[src/rtl/sym8psk_unpack_pkg.sv]
// Shared baseband definitions for the 8PSK symbol grouper (TX) and unpacker (RX):
// FSM state encoding, bits per symbol and default counter widths.
package sym8psk_unpack_pkg;

    localparam int SYM8PSK_BITS     = 3;
    localparam int DEFAULT_LEN_W    = 12;
    localparam int DEFAULT_SYMCNT_W = 11;

    typedef enum logic [1:0] {
        IDLE  = 2'd0,
        FETCH = 2'd1,
        SHIFT = 2'd2,
        DONE  = 2'd3
    } state_e;

endpackage

[src/rtl/sym8psk_unpack_if.sv]
// Control, symbol handshake and bit-stream signals of the 8PSK unpacker.
// The master modport is the demapper/controller side and the slave modport is the unpacker.
interface sym8psk_unpack_if
    import sym8psk_unpack_pkg::*;
#(
    parameter int LEN_W    = DEFAULT_LEN_W,
    parameter int SYMCNT_W = DEFAULT_SYMCNT_W
);

    logic                start_p;
    logic [LEN_W-1:0]    len;
    logic [2:0]          sym_in;
    logic                sym_valid;
    logic                sym_ready;
    logic                bit_en;
    logic                bit_out;
    logic                bit_valid;
    logic [SYMCNT_W-1:0] symcnt;
    logic                busy;
    logic                done_p;
    logic                underrun;

    modport master (
        output start_p, len, sym_in, sym_valid, bit_en,
        input  sym_ready, bit_out, bit_valid, symcnt, busy, done_p, underrun
    );

    modport slave (
        input  start_p, len, sym_in, sym_valid, bit_en,
        output sym_ready, bit_out, bit_valid, symcnt, busy, done_p, underrun
    );

endinterface

[src/rtl/sym8psk_unpack.sv]
// Receive-side 8PSK unpacker: serialises 3-bit symbols into a payload of exactly len bits.
// Define SYM8PSK_UNDERRUN_EN to build the sticky symbol-starvation detector.
module sym8psk_unpack
    import sym8psk_unpack_pkg::*;
#(
    parameter int LEN_W    = DEFAULT_LEN_W,
    parameter int SYMCNT_W = DEFAULT_SYMCNT_W
) (
    input  logic                  clk_6M,
    input  logic                  rstz,
    sym8psk_unpack_if.slave       bus
);

    state_e              state_q, state_d;
    logic [2:0]          shreg_q, shreg_d;
    logic [1:0]          nsym_q, nsym_d;
    logic [LEN_W-1:0]    len_q, len_d;
    logic [LEN_W-1:0]    bitcnt_q, bitcnt_d;
    logic [SYMCNT_W-1:0] symcnt_q, symcnt_d;
    logic                bit_out_q, bit_out_d;
    logic                bit_valid_q, bit_valid_d;
    logic                busy_q, busy_d;
    logic                done_q, done_d;
`ifdef SYM8PSK_UNDERRUN_EN
    logic                underrun_q, underrun_d;
`endif

    logic [LEN_W-1:0]    bitcntInc;
    logic                lastBit;
    logic                symEnd;
    logic                chainLoad;

    // Valid bits carried by the next symbol: a full symbol, or whatever the payload still needs.
    function automatic logic [1:0] nsymFor(input logic [LEN_W-1:0] remaining);
        return (remaining >= LEN_W'(SYM8PSK_BITS)) ? 2'(SYM8PSK_BITS) : remaining[1:0];
    endfunction

    assign bitcntInc = bitcnt_q + LEN_W'(1);
    assign lastBit   = (bitcnt_q == (len_q - LEN_W'(1)));
    assign symEnd    = (nsym_q == 2'd1);
    assign chainLoad = (state_q == SHIFT) && bus.bit_en && symEnd && !lastBit && bus.sym_valid;

    // A symbol offered alongside start_p or during reset must not look accepted.
    assign bus.sym_ready = rstz && !bus.start_p && ((state_q == FETCH) || chainLoad);

    always_comb begin
        state_d     = state_q;
        shreg_d     = shreg_q;
        nsym_d      = nsym_q;
        len_d       = len_q;
        bitcnt_d    = bitcnt_q;
        symcnt_d    = symcnt_q;
        bit_out_d   = bit_out_q;
        bit_valid_d = 1'b0;
        busy_d      = busy_q;
        done_d      = 1'b0;
`ifdef SYM8PSK_UNDERRUN_EN
        underrun_d  = underrun_q;
`endif

        if (bus.start_p) begin
            len_d    = bus.len;
            bitcnt_d = '0;
            symcnt_d = '0;
            shreg_d  = '0;
            nsym_d   = '0;
`ifdef SYM8PSK_UNDERRUN_EN
            underrun_d = 1'b0;
`endif
            if (bus.len != '0) begin
                state_d = FETCH;
                busy_d  = 1'b1;
            end else begin
                state_d = IDLE;
                busy_d  = 1'b0;
                done_d  = 1'b1;
            end
        end else begin
            case (state_q)
                IDLE: begin
                end
                FETCH: begin
                    if (bus.sym_valid) begin
                        shreg_d  = bus.sym_in;
                        nsym_d   = nsymFor(len_q - bitcnt_q);
                        symcnt_d = symcnt_q + SYMCNT_W'(1);
                        state_d  = SHIFT;
                    end
`ifdef SYM8PSK_UNDERRUN_EN
                    else if (bus.bit_en) begin
                        underrun_d = 1'b1;
                    end
`endif
                end
                SHIFT: begin
                    if (bus.bit_en) begin
                        bit_out_d   = shreg_q[0];
                        bit_valid_d = 1'b1;
                        shreg_d     = {1'b0, shreg_q[2:1]};
                        bitcnt_d    = bitcntInc;
                        nsym_d      = nsym_q - 2'd1;
                        if (lastBit) begin
                            state_d = DONE;
                        end else if (chainLoad) begin
                            shreg_d  = bus.sym_in;
                            nsym_d   = nsymFor(len_q - bitcntInc);
                            symcnt_d = symcnt_q + SYMCNT_W'(1);
                        end else if (symEnd) begin
                            state_d = FETCH;
                        end
                    end
                end
                DONE: begin
                    done_d  = 1'b1;
                    busy_d  = 1'b0;
                    state_d = IDLE;
                end
                default: state_d = IDLE;
            endcase
        end
    end

    always_ff @(posedge clk_6M) begin
        if (!rstz) begin
            state_q     <= IDLE;
            shreg_q     <= '0;
            nsym_q      <= '0;
            len_q       <= '0;
            bitcnt_q    <= '0;
            symcnt_q    <= '0;
            bit_out_q   <= 1'b0;
            bit_valid_q <= 1'b0;
            busy_q      <= 1'b0;
            done_q      <= 1'b0;
        end else begin
            state_q     <= state_d;
            shreg_q     <= shreg_d;
            nsym_q      <= nsym_d;
            len_q       <= len_d;
            bitcnt_q    <= bitcnt_d;
            symcnt_q    <= symcnt_d;
            bit_out_q   <= bit_out_d;
            bit_valid_q <= bit_valid_d;
            busy_q      <= busy_d;
            done_q      <= done_d;
        end
    end

`ifdef SYM8PSK_UNDERRUN_EN
    always_ff @(posedge clk_6M) begin
        if (!rstz) begin
            underrun_q <= 1'b0;
        end else begin
            underrun_q <= underrun_d;
        end
    end

    assign bus.underrun = underrun_q;
`else
    assign bus.underrun = 1'b0;
`endif

    assign bus.bit_out   = bit_out_q;
    assign bus.bit_valid = bit_valid_q;
    assign bus.symcnt    = symcnt_q;
    assign bus.busy      = busy_q;
    assign bus.done_p    = done_q;

endmodule

[src/flat_wrapper.sv]
// flat-port wrapper written by rule: the top's interface ports become plain ports
module sym8psk_unpack_flat import sym8psk_unpack_pkg::*;
#(
    parameter int LEN_W    = DEFAULT_LEN_W,
    parameter int SYMCNT_W = DEFAULT_SYMCNT_W
)
  (clk_6M, rstz, bus_start_p, bus_len, bus_sym_in, bus_sym_valid, bus_bit_en, bus_sym_ready, bus_bit_out, bus_bit_valid, bus_symcnt, bus_busy, bus_done_p, bus_underrun);
  sym8psk_unpack_if #(.LEN_W(LEN_W), .SYMCNT_W(SYMCNT_W)) bus_i ();
  input  logic clk_6M;
  input  logic rstz;
  input wire logic [$bits(bus_i.start_p)-1:0] bus_start_p;
  input wire logic [$bits(bus_i.len)-1:0] bus_len;
  input wire logic [$bits(bus_i.sym_in)-1:0] bus_sym_in;
  input wire logic [$bits(bus_i.sym_valid)-1:0] bus_sym_valid;
  input wire logic [$bits(bus_i.bit_en)-1:0] bus_bit_en;
  output wire logic [$bits(bus_i.sym_ready)-1:0] bus_sym_ready;
  output wire logic [$bits(bus_i.bit_out)-1:0] bus_bit_out;
  output wire logic [$bits(bus_i.bit_valid)-1:0] bus_bit_valid;
  output wire logic [$bits(bus_i.symcnt)-1:0] bus_symcnt;
  output wire logic [$bits(bus_i.busy)-1:0] bus_busy;
  output wire logic [$bits(bus_i.done_p)-1:0] bus_done_p;
  output wire logic [$bits(bus_i.underrun)-1:0] bus_underrun;
  assign bus_i.start_p = bus_start_p;
  assign bus_i.len = bus_len;
  assign bus_i.sym_in = bus_sym_in;
  assign bus_i.sym_valid = bus_sym_valid;
  assign bus_i.bit_en = bus_bit_en;
  assign bus_sym_ready = bus_i.sym_ready;
  assign bus_bit_out = bus_i.bit_out;
  assign bus_bit_valid = bus_i.bit_valid;
  assign bus_symcnt = bus_i.symcnt;
  assign bus_busy = bus_i.busy;
  assign bus_done_p = bus_i.done_p;
  assign bus_underrun = bus_i.underrun;
  sym8psk_unpack #(.LEN_W(LEN_W), .SYMCNT_W(SYMCNT_W)) u_core (.clk_6M(clk_6M), .rstz(rstz), .bus(bus_i));
endmodule
[config.mk]
export PLATFORM = asap7
export DESIGN_NAME = sym8psk_unpack_flat
export DESIGN_NICKNAME = d
export VERILOG_FILES = /design/src/rtl/sym8psk_unpack_pkg.sv /design/src/rtl/sym8psk_unpack_if.sv /design/src/rtl/sym8psk_unpack.sv /design/src/flat_wrapper.sv
export SDC_FILE = /design/constraint.sdc
export NUM_CORES = 1
export LEC_CHECK = 0
export BUFFER_PORTS_ARGS = -buffer_cell BUFx2_ASAP7_75t_R
export CORE_UTILIZATION = 40
export CORNER = TC
export DETAILED_ROUTE_END_ITERATION = 16
export SETUP_SLACK_MARGIN = 2.0
export SLEW_MARGIN = 20
export SYNTH_ARGS = -nofsm -noshare
export SYNTH_HDL_FRONTEND = slang
export SYNTH_SLANG_ARGS = --single-unit
[constraint.sdc]
# times in ps, capacitances in fF
create_clock -name clk_6M -period 949 [get_ports clk_6M]
set_clock_uncertainty 5 [all_clocks]
set_input_delay 94.9 -clock clk_6M [delete_from_list [all_inputs] [get_ports clk_6M]]
set_output_delay 94.9 -clock clk_6M [all_outputs]
set_load 0.5 [all_outputs]
==> summary.txt, run 1 <==
Floorplanning
  • Die width: 14.4 um
  • Area of the die: 206 um^2
  • Initial Utilization: 0.409
  • Placeable Area: 150 um^2
  • Site Rows: 45
  • Die H: 14.4 um
  • # IOs: 37

Clock tree
  • Clock net sink count: 46
  • CTS Root Cell: BUFx4
  • Clock slew at reported path FFs: 28 ps
  • Num CTS Buffers: 5
  • H-tree depth: 2
  • Setup Fix Bufs, Post-CTS: 0
  • Hold-fix buffers, CTS: 0
  • Post-cts sizing count: 0
  • TritonCTS clock tree: done
  • Clock buffer depth: 2
  • Worst skew pair latency: 59 ps

Worst setup path
  • RR Endpoint: u_core.nsym_q[1]$_SDFFE_PP0P_
  • Crit path launch: u_core.len_q[5]$_SDFFE_PN0P_
  • Critical-path maximum fanout: 12
  • Startpoint types: flop
  • CP Capture Type: output pin
  • Crit path DAT: 476 ps
  • Worst reg2reg path startpoint: u_core.len_q[1]$_SDFFE_PN0P_
  • Critical Path RT: 849 ps
  • Worst reg2reg path depth: 15
  • Critical path class: flop to output pin
  • R2R Setup Slk: 380 ps

Global route
  • Overall Global Routing Usage: 0.0741
  • Vias in the first global route: 4,237
  • M2 GRT Util: 0.176
  • Global-route wire length before repair: 2030 um
  • Top Usage Layer GRT: M2
  • Largest net degree at the start of global routing: 32
  • M4 Usage GRT: 0.0166
  • Global route total overflow: 0
  • M3 Usage GRT: 0.150

STA
  • Min cycle time layout: 576 ps
  • Fmax: 1.74 GHz
  • Setup Total Neg Slack: 0 ps
  • Setup Viol. Count Final: 0
  • Hold slack: 52.7 ps
  • Tcrit/Tclk final: 0.607
  • RSZ-0062 raised after global routing: false
  • Slew @ Worst Pin: 229 ps
  • Pins Over Slew Limit: 0
  • Slew margin rel.: 0.283
  • Final hold vios: 0

Layout
  • Multi-input logic area: 42.8 um^2
  • Diodes inserted: 0
  • Fill cell count: 772
  • Final #Nets: 541
  • Layout area overhead: 5.81%
  • Share of cells above drive strength 1: 0.356
  • FF+latch area: 13.4 um^2

Logic synthesis
  • Yosys warnings: 1
  • Syn_area_per_cell: 0.120 um^2
  • Synth async-reset ratio: 0
  • Post-Syn Instances: 509
  • Post-Syn Nets: 534
  • Yosys reg bits: 46
  • Seq/Total Area, Yosys: 0.219
  • Synth cell types: 40
  • Cell area after synthesis: 61.2 um^2
  • Ys flop type: DFFHQNx1

Power and ir drop
  • Clock power frac: 0.295
  • Gate power share: 0.269
  • Sw frac: 0.294
  • Internal: 100 uW
  • Flop pwr share: 0.435
  • Switching power: 41.9 uW
  • Max VDD drop: 0.673 mV
  • Leakage: 0.0569 uW
  • Total Power: 142 uW
  • Power per Cell Area: 2200 mW/mm^2

Placement
  • Placer Congestion: 0.570
  • DPL Wire Length: 991 um
  • Port Buf Inserts: 35

Worst hold path
  • Hold Path Class: primary input to flop
  • Hold Path Depth: 2
  • Worst Hold Path EP: u_core.bus.bit_valid$_SDFF_PP0_
  • Critical hold path startpoint: bus_bit_en

Routing
  • Vias: 4,638
  • Post-route DRC: 0
  • Detailed Route Iter0 Violations: 157
  • Total length of routed wires: 1280 um
  • Drt pass-1 iters: 4
  • ANT nets after route: 0
  • DR vias/cell: 7.64
  • WL/cell: 2.10 um

Outcome
  • Status: finished clean

Flow run
  • Max Cap Viol: 0
==> critical path, cell delays in order (launching register included) <==
cell      delay, ps
DFFHQNx1         95
INVx1            73
OR3x1            49
AOI21x1          12
OA211x2          28
AND5x1           60
NOR2x1           30
AO21x1           27
AND2x2           19
BUFx2            19
==> sequential cells by signal, summed over array words and instances, names as in the netlist <==
signal and flops:
u_core.bitcnt_q 12, u_core.len_q 12, u_core.bus.symcnt 11, u_core.shreg_q 3, u_core.nsym_q 2, u_core.state_q 2, u_core.bus.bit_out 1, u_core.bus.bit_valid 1
u_core.bus.busy 1, u_core.bus.done_p 1
==> cell usage after synthesis (2+ instances only) <==
| master | number | area (um^2) |
|---|---|---|
| NOR2x1 | 8 | 0.700 |
| OR4x1 | 14 | 1.43 |
| OA211x2 | 36 | 4.20 |
| AOI21x1 | 7 | 0.816 |
| OA21x2 | 14 | 1.43 |
| AND3x1 | 25 | 2.19 |
| AOI211x1 | 2 | 0.350 |
| OAI22x1 | 2 | 0.292 |
| NOR3x1 | 4 | 0.642 |
| INVx1 | 49 | 2.14 |
| AO21x1 | 34 | 2.97 |
| FAx1 | 5 | 1.02 |
| DFFHQNx1 | 46 | 13.4 |
| AO32x1 | 6 | 0.700 |
| AO22x1 | 5 | 0.656 |
| NAND3x1 | 5 | 0.802 |
| NAND2x1 | 41 | 3.59 |
| OA222x2 | 2 | 0.350 |
| BUFx2 | 32 | 2.33 |
| AOI22x1 | 5 | 0.729 |
| AO221x1 | 6 | 0.875 |
| OR2x2 | 12 | 1.05 |
| XOR2x2 | 12 | 1.92 |
| OAI21x1 | 23 | 2.68 |
| OR3x1 | 25 | 2.19 |
| AND2x2 | 22 | 1.92 |
| BUFx3 | 2 | 0.175 |
| AND4x1 | 11 | 1.12 |
| BUFx6f | 2 | 0.292 |
| AND5x1 | 2 | 0.233 |
| OR5x1 | 6 | 0.700 |
| AO211x2 | 3 | 0.700 |
| XNOR2x2 | 34 | 5.45 |
==> cells by family after synthesis <==
| logic type | synth area share |
|---|---|
| XOR/XNOR | 0.123 |
| flip-flops | 0.219 |
| buffers and inverters | 0.0808 |
| other | 0.000715 |
| adder cells (fa/ha/maj) | 0.0188 |
| AO/OA/AOI/OAI | 0.286 |
| AND/OR/NAND/NOR | 0.271 |
==> final cells by class <==
type                    count  share of cell area
multi-input cells         377               0.661
flip-flops and latches     46               0.207
repair buffers             36              0.0408
well taps                  90              0.0405
inverters                  49              0.0331
clock buffers               7              0.0158
clock inverters             1             0.00113
tie cells                   1            0.000676
==> stage by stage <==
step | cell area (um^2) | setup slack [ps] | utilization | cells
floorplan | 61.2 | 429 | - | 509
global placement | 63.6 | 394 | 0.425 | 599
detailed placement | 63.6 | 387 | 0.425 | 599
CTS | 64.7 | 379 | 0.433 | 607
global route | 64.7 | 359 | 0.433 | 607
finish | 64.7 | 373 | 0.433 | 607
==> layer usage <==
metal	part of all wire	wire [um]	vias up
M1	-	-	1815
M2	0.43	548	2565
M3	0.49	625	236
M4	0.067	85	22
M5	0.013	17	0
M6	0	0	0
M7	0	0	-
==> cells in the final DEF, fill, tap and decap left out, types with 3 or more instances in the layout <==
| master | count |
|---|---|
| OR4x1 | 14 |
| XNOR2x2 | 34 |
| AND4x1 | 11 |
| AO22x1 | 5 |
| AO211x2 | 3 |
| AO221x1 | 6 |
| AND2x2 | 22 |
| NAND2x1 | 41 |
| AOI22x1 | 5 |
| AND3x1 | 25 |
| OAI21x1 | 23 |
| DFFHQNx1 | 46 |
| OR5x1 | 6 |
| BUFx2 | 36 |
| OR3x1 | 25 |
| XOR2x2 | 12 |
| BUFx4 | 5 |
| AOI21x1 | 7 |
| NAND3x1 | 5 |
| OR2x2 | 12 |
| AO32x1 | 6 |
| OA21x2 | 14 |
| AO21x1 | 34 |
| OA211x2 | 36 |
| NOR3x1 | 4 |
| FAx1 | 5 |
| NOR2x1 | 8 |
| INVx1 | 49 |
==> worst max path at each step <==
stage                                     to  slack [ps]  cells past startpoint
2_1_floorplan  u_core.nsym_q[1]$_SDFFE_PP0P_         429                     16
3_3_place_gp   u_core.nsym_q[1]$_SDFFE_PP0P_         394                     15
3_5_place_dp   u_core.nsym_q[1]$_SDFFE_PP0P_         387                     15
4_1_cts                        bus_sym_ready         379                      9
5_1_grt                        bus_sym_ready         359                      9
6_report                       bus_sym_ready         373                      9
==> power by group through the flow <==
stage / clock [uW] / sequential (uW) / combinational [uW]
after floorplan: 0 / 62.0 / 35.8
after global placement: 0 / 64.3 / 37.9
after detailed placement: 0 / 64.4 / 38.2
after CTS: 42.6 / 61.9 / 38.3
after global routing: 43.7 / 62.1 / 40.0
final: 42.0 / 61.9 / 38.3
Note: power is estimated with default switching activity, not from simulation.
==> run 2: changes to the inputs <==
Clock period 949 ps to 460 ps, I/O delays scaled along.
==> run 2 against run 1 <==
The flow now finishes with violations (setup timing). Clock-buffer cell count decreased by 1. Worst setup slack lost 410 ps. Critical endpoint is now u_core.nsym_q[1]$_SDFFE_PP0P_. Critical path depth grew 4. Non-clock buffer count increased by 88.
==> summary.txt, run 2 (synthesis results as in run 1) <==
Outcome
  • Status: finished with violations
  • Failing checks: setup timing

Clock tree
  • Clock net sink count: 46
  • TritonCTS clock tree: done
  • Worst skew pair latency: 61 ps
  • H-tree depth: 2
  • Clock slew at reported path FFs: 30 ps
  • CTS Root Cell: BUFx4
  • Num CTS Buffers: 5
  • Clock buffer depth: 2

Routing
  • Drt pass-1 iters: 4
  • WL/cell: 1.98 um
  • DR vias/cell: 7.20
  • Vias: 5,001
  • Detailed Route Iter0 Violations: 125
  • Post-route DRC: 0
  • ANT nets after route: 0
  • Total length of routed wires: 1380 um

Layout
  • Final #Nets: 629
  • Share of cells above drive strength 1: 0.463
  • Layout area overhead: 20.3%
  • Finished Layout Cells: 695
  • Diodes inserted: 0
  • Most frequent cells in the layout: 74 x BUFx3, 47 x INVx1, 43 x DFFHQNx1
  • Most common cell after layout, fill and taps aside: BUFx3
  • Fill cell count: 802

Global route
  • Overall Global Routing Usage: 0.0799
  • Top Usage Layer GRT: M2
  • Largest net degree at the start of global routing: 32
  • M2 GRT Util: 0.189
  • M3 Usage GRT: 0.165
  • M4 Usage GRT: 0.0152
  • Vias in the first global route: 4,669
  • Global route total overflow: 0
  • Global-route wire length before repair: 2180 um

STA
  • Setup slack after layout: -35.0 ps
  • Setup Viol. Count Final: 4
  • Min cycle time layout: 495 ps
  • Slew @ Worst Pin: 122 ps
  • Hold slack: 6.70 ps
  • Final hold vios: 0
  • Fmax: 2.02 GHz
  • Pins Over Slew Limit: 0
  • Slew margin rel.: 0.617
  • RSZ-0062 raised after global routing: true
  • Tcrit/Tclk final: 1.08

Worst setup path
  • Critical path class: flop to flop
  • Startpoint types: flop
  • CP Capture Type: flop
  • Critical Path RT: 514 ps
  • Crit path DAT: 549 ps
  • Critical-path maximum fanout: 7

Worst hold path
  • Hold Path Class: primary input to flop

Floorplanning
  • Placeable Area: 150 um^2
  • Initial Utilization: 0.409
  • Die width: 14.4 um
  • Die H: 14.4 um
  • # IOs: 37
  • Area of the die: 206 um^2
  • Site Rows: 45

Power and ir drop
  • Power per Cell Area: 4050 mW/mm^2
  • Max VDD drop: 1.80 mV
  • Leakage: 0.0754 uW

Placement
  • DPL Wire Length: 1060 um
  • Port Buf Inserts: 35
  • Cells after DPL: 668
  • Placer Congestion: 0.572

Flow run
  • Max Cap Viol: 0
run 2: changes by cell type in the layout (fill, tap and decap cells not counted), sizes merged:
cell,before,now
BUF,43,130
INV,50,51
run 2: worst paths after layout:
kind	slack [ps]	to	startpoint	depth (start not counted)
min reg2reg	62	u_core.bus.bit_out$_SDFFE_PN0P_	u_core.bus.bit_out$_SDFFE_PN0P_	2
max reg2reg	-35	u_core.nsym_q[1]$_SDFFE_PP0P_	u_core.bitcnt_q[2]$_SDFFE_PP0P_	13
min	7	u_core.bus.bit_valid$_SDFF_PP0_	bus_bit_en	2
max	-35	u_core.nsym_q[1]$_SDFFE_PP0P_	u_core.bitcnt_q[2]$_SDFFE_PP0P_	13
run 2: stage by stage:
stage	total power, uW	area, um^2	setup slack [ps]	util	setup TNS (ps)
finish	298	73.6	-35.0	0.492	-71.8
global route	306	73.6	-50.3	0.492	-120
CTS	298	73.1	-33.6	0.489	-73.7
detailed placement	221	70.5	-40.2	0.471	-91.9
global placement	220	70.5	-33.6	0.471	-73.6
floorplan	203	61.5	-40.2	-	-69.4
run 2: power by group:
group          switching [uW]  internal, uW
Sequential               3.40           121
Clock                    45.4          31.4
Combinational            44.0          52.9
run 2: cell type report:
type                       instances  area [um^2]  area share
inverter                          49         2.19      0.0297
tie                                1       0.0437    0.000594
clock buffer                       6        0.714     0.00971
multi-input combinational        377         43.1       0.585
sequential                        46         13.5       0.183
tap                               90         2.62      0.0357
timing repair buffer             124         11.3       0.153
clock inverter                     2        0.190     0.00258
run 2: routing by layer:
metal,vias up,routed length [um]
M7,-,0
M6,0,0
M5,0,20
M4,20,97
M3,220,689
M2,2771,568
M1,1990,-
run 2: repair_timing:
action / CTS / global route
hold buffers: 0 / 0
setup buffers: 15 / 5
gates resized for setup: 7 / 3
pin swaps: 18 / 8
setup endpoints to repair: 6 / 8
run 2: critical path, cell delays in order, from the launching register on:
cell and delay, ps:
DFFHQNx2 76, BUFx6f 26, OR4x1 52, BUFx6f 29, OR3x1 32, BUFx3 26, OA21x2 26, OA21x2 23
AO221x1 35, NAND3x1 16, XNOR2x2 37, OR5x1 54, AO21x1 25, AO32x1 29
==> run 3: changes to the inputs <==
Settings changed: CORE_UTILIZATION 40 to 45, PLACE_DENSITY set to 0.67.
==> run 3 against run 2 <==
The flow still finishes with violations (setup timing). Core utilization increased by 6.2 points. Critical path depth up 3. Die area is 9.6% lower. Clock-buffer cell count rose by 1. Maximum frequency grew 0.25%. First-iteration DRC count is 6.4% lower. Final cell count fell by 0.58%. Cell area is 0.83% lower.
==> summary.txt, run 3 (synthesis results as in run 1) <==
Clock tree
  • Num CTS Buffers: 5
  • TritonCTS clock tree: done
  • Worst skew pair latency: 59 ps
  • CTS Root Cell: BUFx4
  • Clock slew at reported path FFs: 28 ps
  • H-tree depth: 2
  • Clock buffer depth: 2
  • Clock net sink count: 46

STA
  • Setup Total Neg Slack: -83.1 ps
  • Setup slack after layout: -33.8 ps
  • Min cycle time layout: 494 ps
  • Slew margin rel.: 0.625
  • Pins Over Slew Limit: 0
  • Setup Viol. Count Final: 4
  • Slew @ Worst Pin: 120 ps
  • Fmax: 2.03 GHz
  • Final hold vios: 0
  • RSZ-0062 raised after global routing: true
  • Tcrit/Tclk final: 1.07

Global route
  • Vias in the first global route: 4,597
  • Largest net degree at the start of global routing: 32
  • Overall Global Routing Usage: 0.0892
  • Global-route wire length before repair: 2130 um
  • Global route total overflow: 0

Worst setup path
  • R2R Setup Slk: -34 ps
  • Crit path DAT: 546 ps
  • Critical path class: flop to flop
  • CP Capture Type: flop
  • Startpoint types: flop
  • Worst reg2reg path startpoint: u_core.len_q[1]$_SDFFE_PN0P_
  • Worst reg2reg path depth: 16
  • Critical-path maximum fanout: 3
  • Crit path launch: u_core.len_q[1]$_SDFFE_PN0P_
  • Critical Path RT: 512 ps
  • RR Endpoint: u_core.nsym_q[1]$_SDFFE_PP0P_

Outcome
  • Failing checks: setup timing
  • Status: finished with violations

Routing
  • Drt pass-1 iters: 4
  • Total length of routed wires: 1330 um
  • Post-route DRC: 0
  • WL/cell: 1.92 um
  • ANT nets after route: 0
  • Detailed Route Iter0 Violations: 117
  • Vias: 5,022
  • DR vias/cell: 7.27

Power and ir drop
  • Leakage: 0.0743 uW
  • Sw frac: 0.305
  • Max VDD drop: 1.60 mV
  • Clock power frac: 0.229
  • Switching power: 86.5 uW
  • Flop pwr share: 0.437
  • Power per Cell Area: 3890 mW/mm^2
  • Total Power: 284 uW
  • Gate power share: 0.335
  • Internal: 197 uW

Worst hold path
  • Hold Path Depth: 2
  • Critical hold path startpoint: bus_bit_en
  • Hold Path Class: primary input to flop
  • Worst Hold Path EP: u_core.bus.bit_valid$_SDFF_PP0_

Layout
  • Most frequent cells in the layout: 81 x BUFx3, 47 x INVx1, 44 x DFFHQNx1
  • Most common cell after layout, fill and taps aside: BUFx3
  • Diodes inserted: 0
  • Share of cells above drive strength 1: 0.463
  • Fill cell count: 688
  • Layout area overhead: 19.3%
  • Final #Nets: 631

Floorplanning
  • Initial Utilization: 0.465
  • Die width: 13.7 um
  • # IOs: 37
  • Area of the die: 187 um^2
  • Site Rows: 42
  • Die H: 13.7 um
  • Placeable Area: 132 um^2

Placement
  • Port Buf Inserts: 35
  • Placer Congestion: 0.546
  • DPL Wire Length: 1030 um

Flow run
  • Max Cap Viol: 0
-- run 3: cell types whose count changed in the layout (fill, tap and decap cells not counted), sizes merged --
cell	previous run	this run
INV	51	50
BUF	130	133
-- run 3: critical path: stages, from the launching register on --
cell      delay (ps)
DFFHQNx1          58
BUFx3             22
INVx3              7
OA211x2           34
OR3x1             36
FAx1              25
INVx1             21
FAx1              24
INVx1             20
FAx1              32
OA222x2           42
AND4x1            28
AND3x1            25
AND5x1            39
AND3x1            29
OAI22x1           12
AO32x1            32
-- run 3: how the worst max path moves through the flow --
stage / end / slack [ps]
2_1_floorplan: u_core.nsym_q[1]$_SDFFE_PP0P_ / -40
3_3_place_gp: u_core.nsym_q[1]$_SDFFE_PP0P_ / -28
3_5_place_dp: u_core.nsym_q[1]$_SDFFE_PP0P_ / -34
4_1_cts: u_core.nsym_q[1]$_SDFFE_PP0P_ / -37
5_1_grt: u_core.nsym_q[1]$_SDFFE_PP0P_ / -52
6_report: u_core.nsym_q[1]$_SDFFE_PP0P_ / -34
-- run 3: layout make-up --
type | instances | area [um^2] | area share
Clock buffer | 7 | 0.656 | 0.00899
Clock inverter | 1 | 0.0729 | 0.000999
Inverter | 49 | 2.19 | 0.0300
Multi-Input combinational cell | 377 | 43.0 | 0.590
Sequential cell | 46 | 13.4 | 0.184
Tap cell | 84 | 2.45 | 0.0336
Tie cell | 1 | 0.0437 | 0.000599
Timing Repair Buffer | 126 | 11.1 | 0.152
-- run 3: power by group through the flow --
stage                     Combinational, uW  Clock [uW]  Sequential, uW
after floorplan                        74.5           0             128
after global placement                 90.6           0             129
after detailed placement               91.4           0             129
after CTS                              94.4        66.0             124
after global routing                   98.7        69.4             124
final                                  94.9        64.9             124
-- run 3: layer usage --
layer  share of wire  up-vias  track usage  routed length, um
M3              0.50      276        0.184                668
M5             0.015        0       0.0168                 20
M4             0.081       23       0.0183                107
M1                 -     1995            -                  -
M6                 0        0            0                  0
M7                 0        -            0                  0
M2              0.40     2728        0.211                532
-- run 3: per-stage QoR --
stage	util	instances	hold slack [ps]	setup WS (ps)	cell area (um^2)
6_report	0.554	691	4.55	-33.8	73.0
5_1_grt	0.554	691	4.17	-51.7	73.0
4_1_cts	0.550	685	4.41	-36.8	72.4
3_5_place_dp	0.534	664	63.0	-34.4	70.3
3_3_place_gp	0.534	664	61.2	-27.9	70.3
2_1_floorplan	-	509	42.9	-40.2	61.5
-- run 3: repair_timing --
item	4_1_cts	5_1_grt
pin swaps	13	5
gates cloned	1	0
setup buffers	12	6
setup endpoints to repair	5	7
gates resized for setup	8	0
hold buffers	0	0
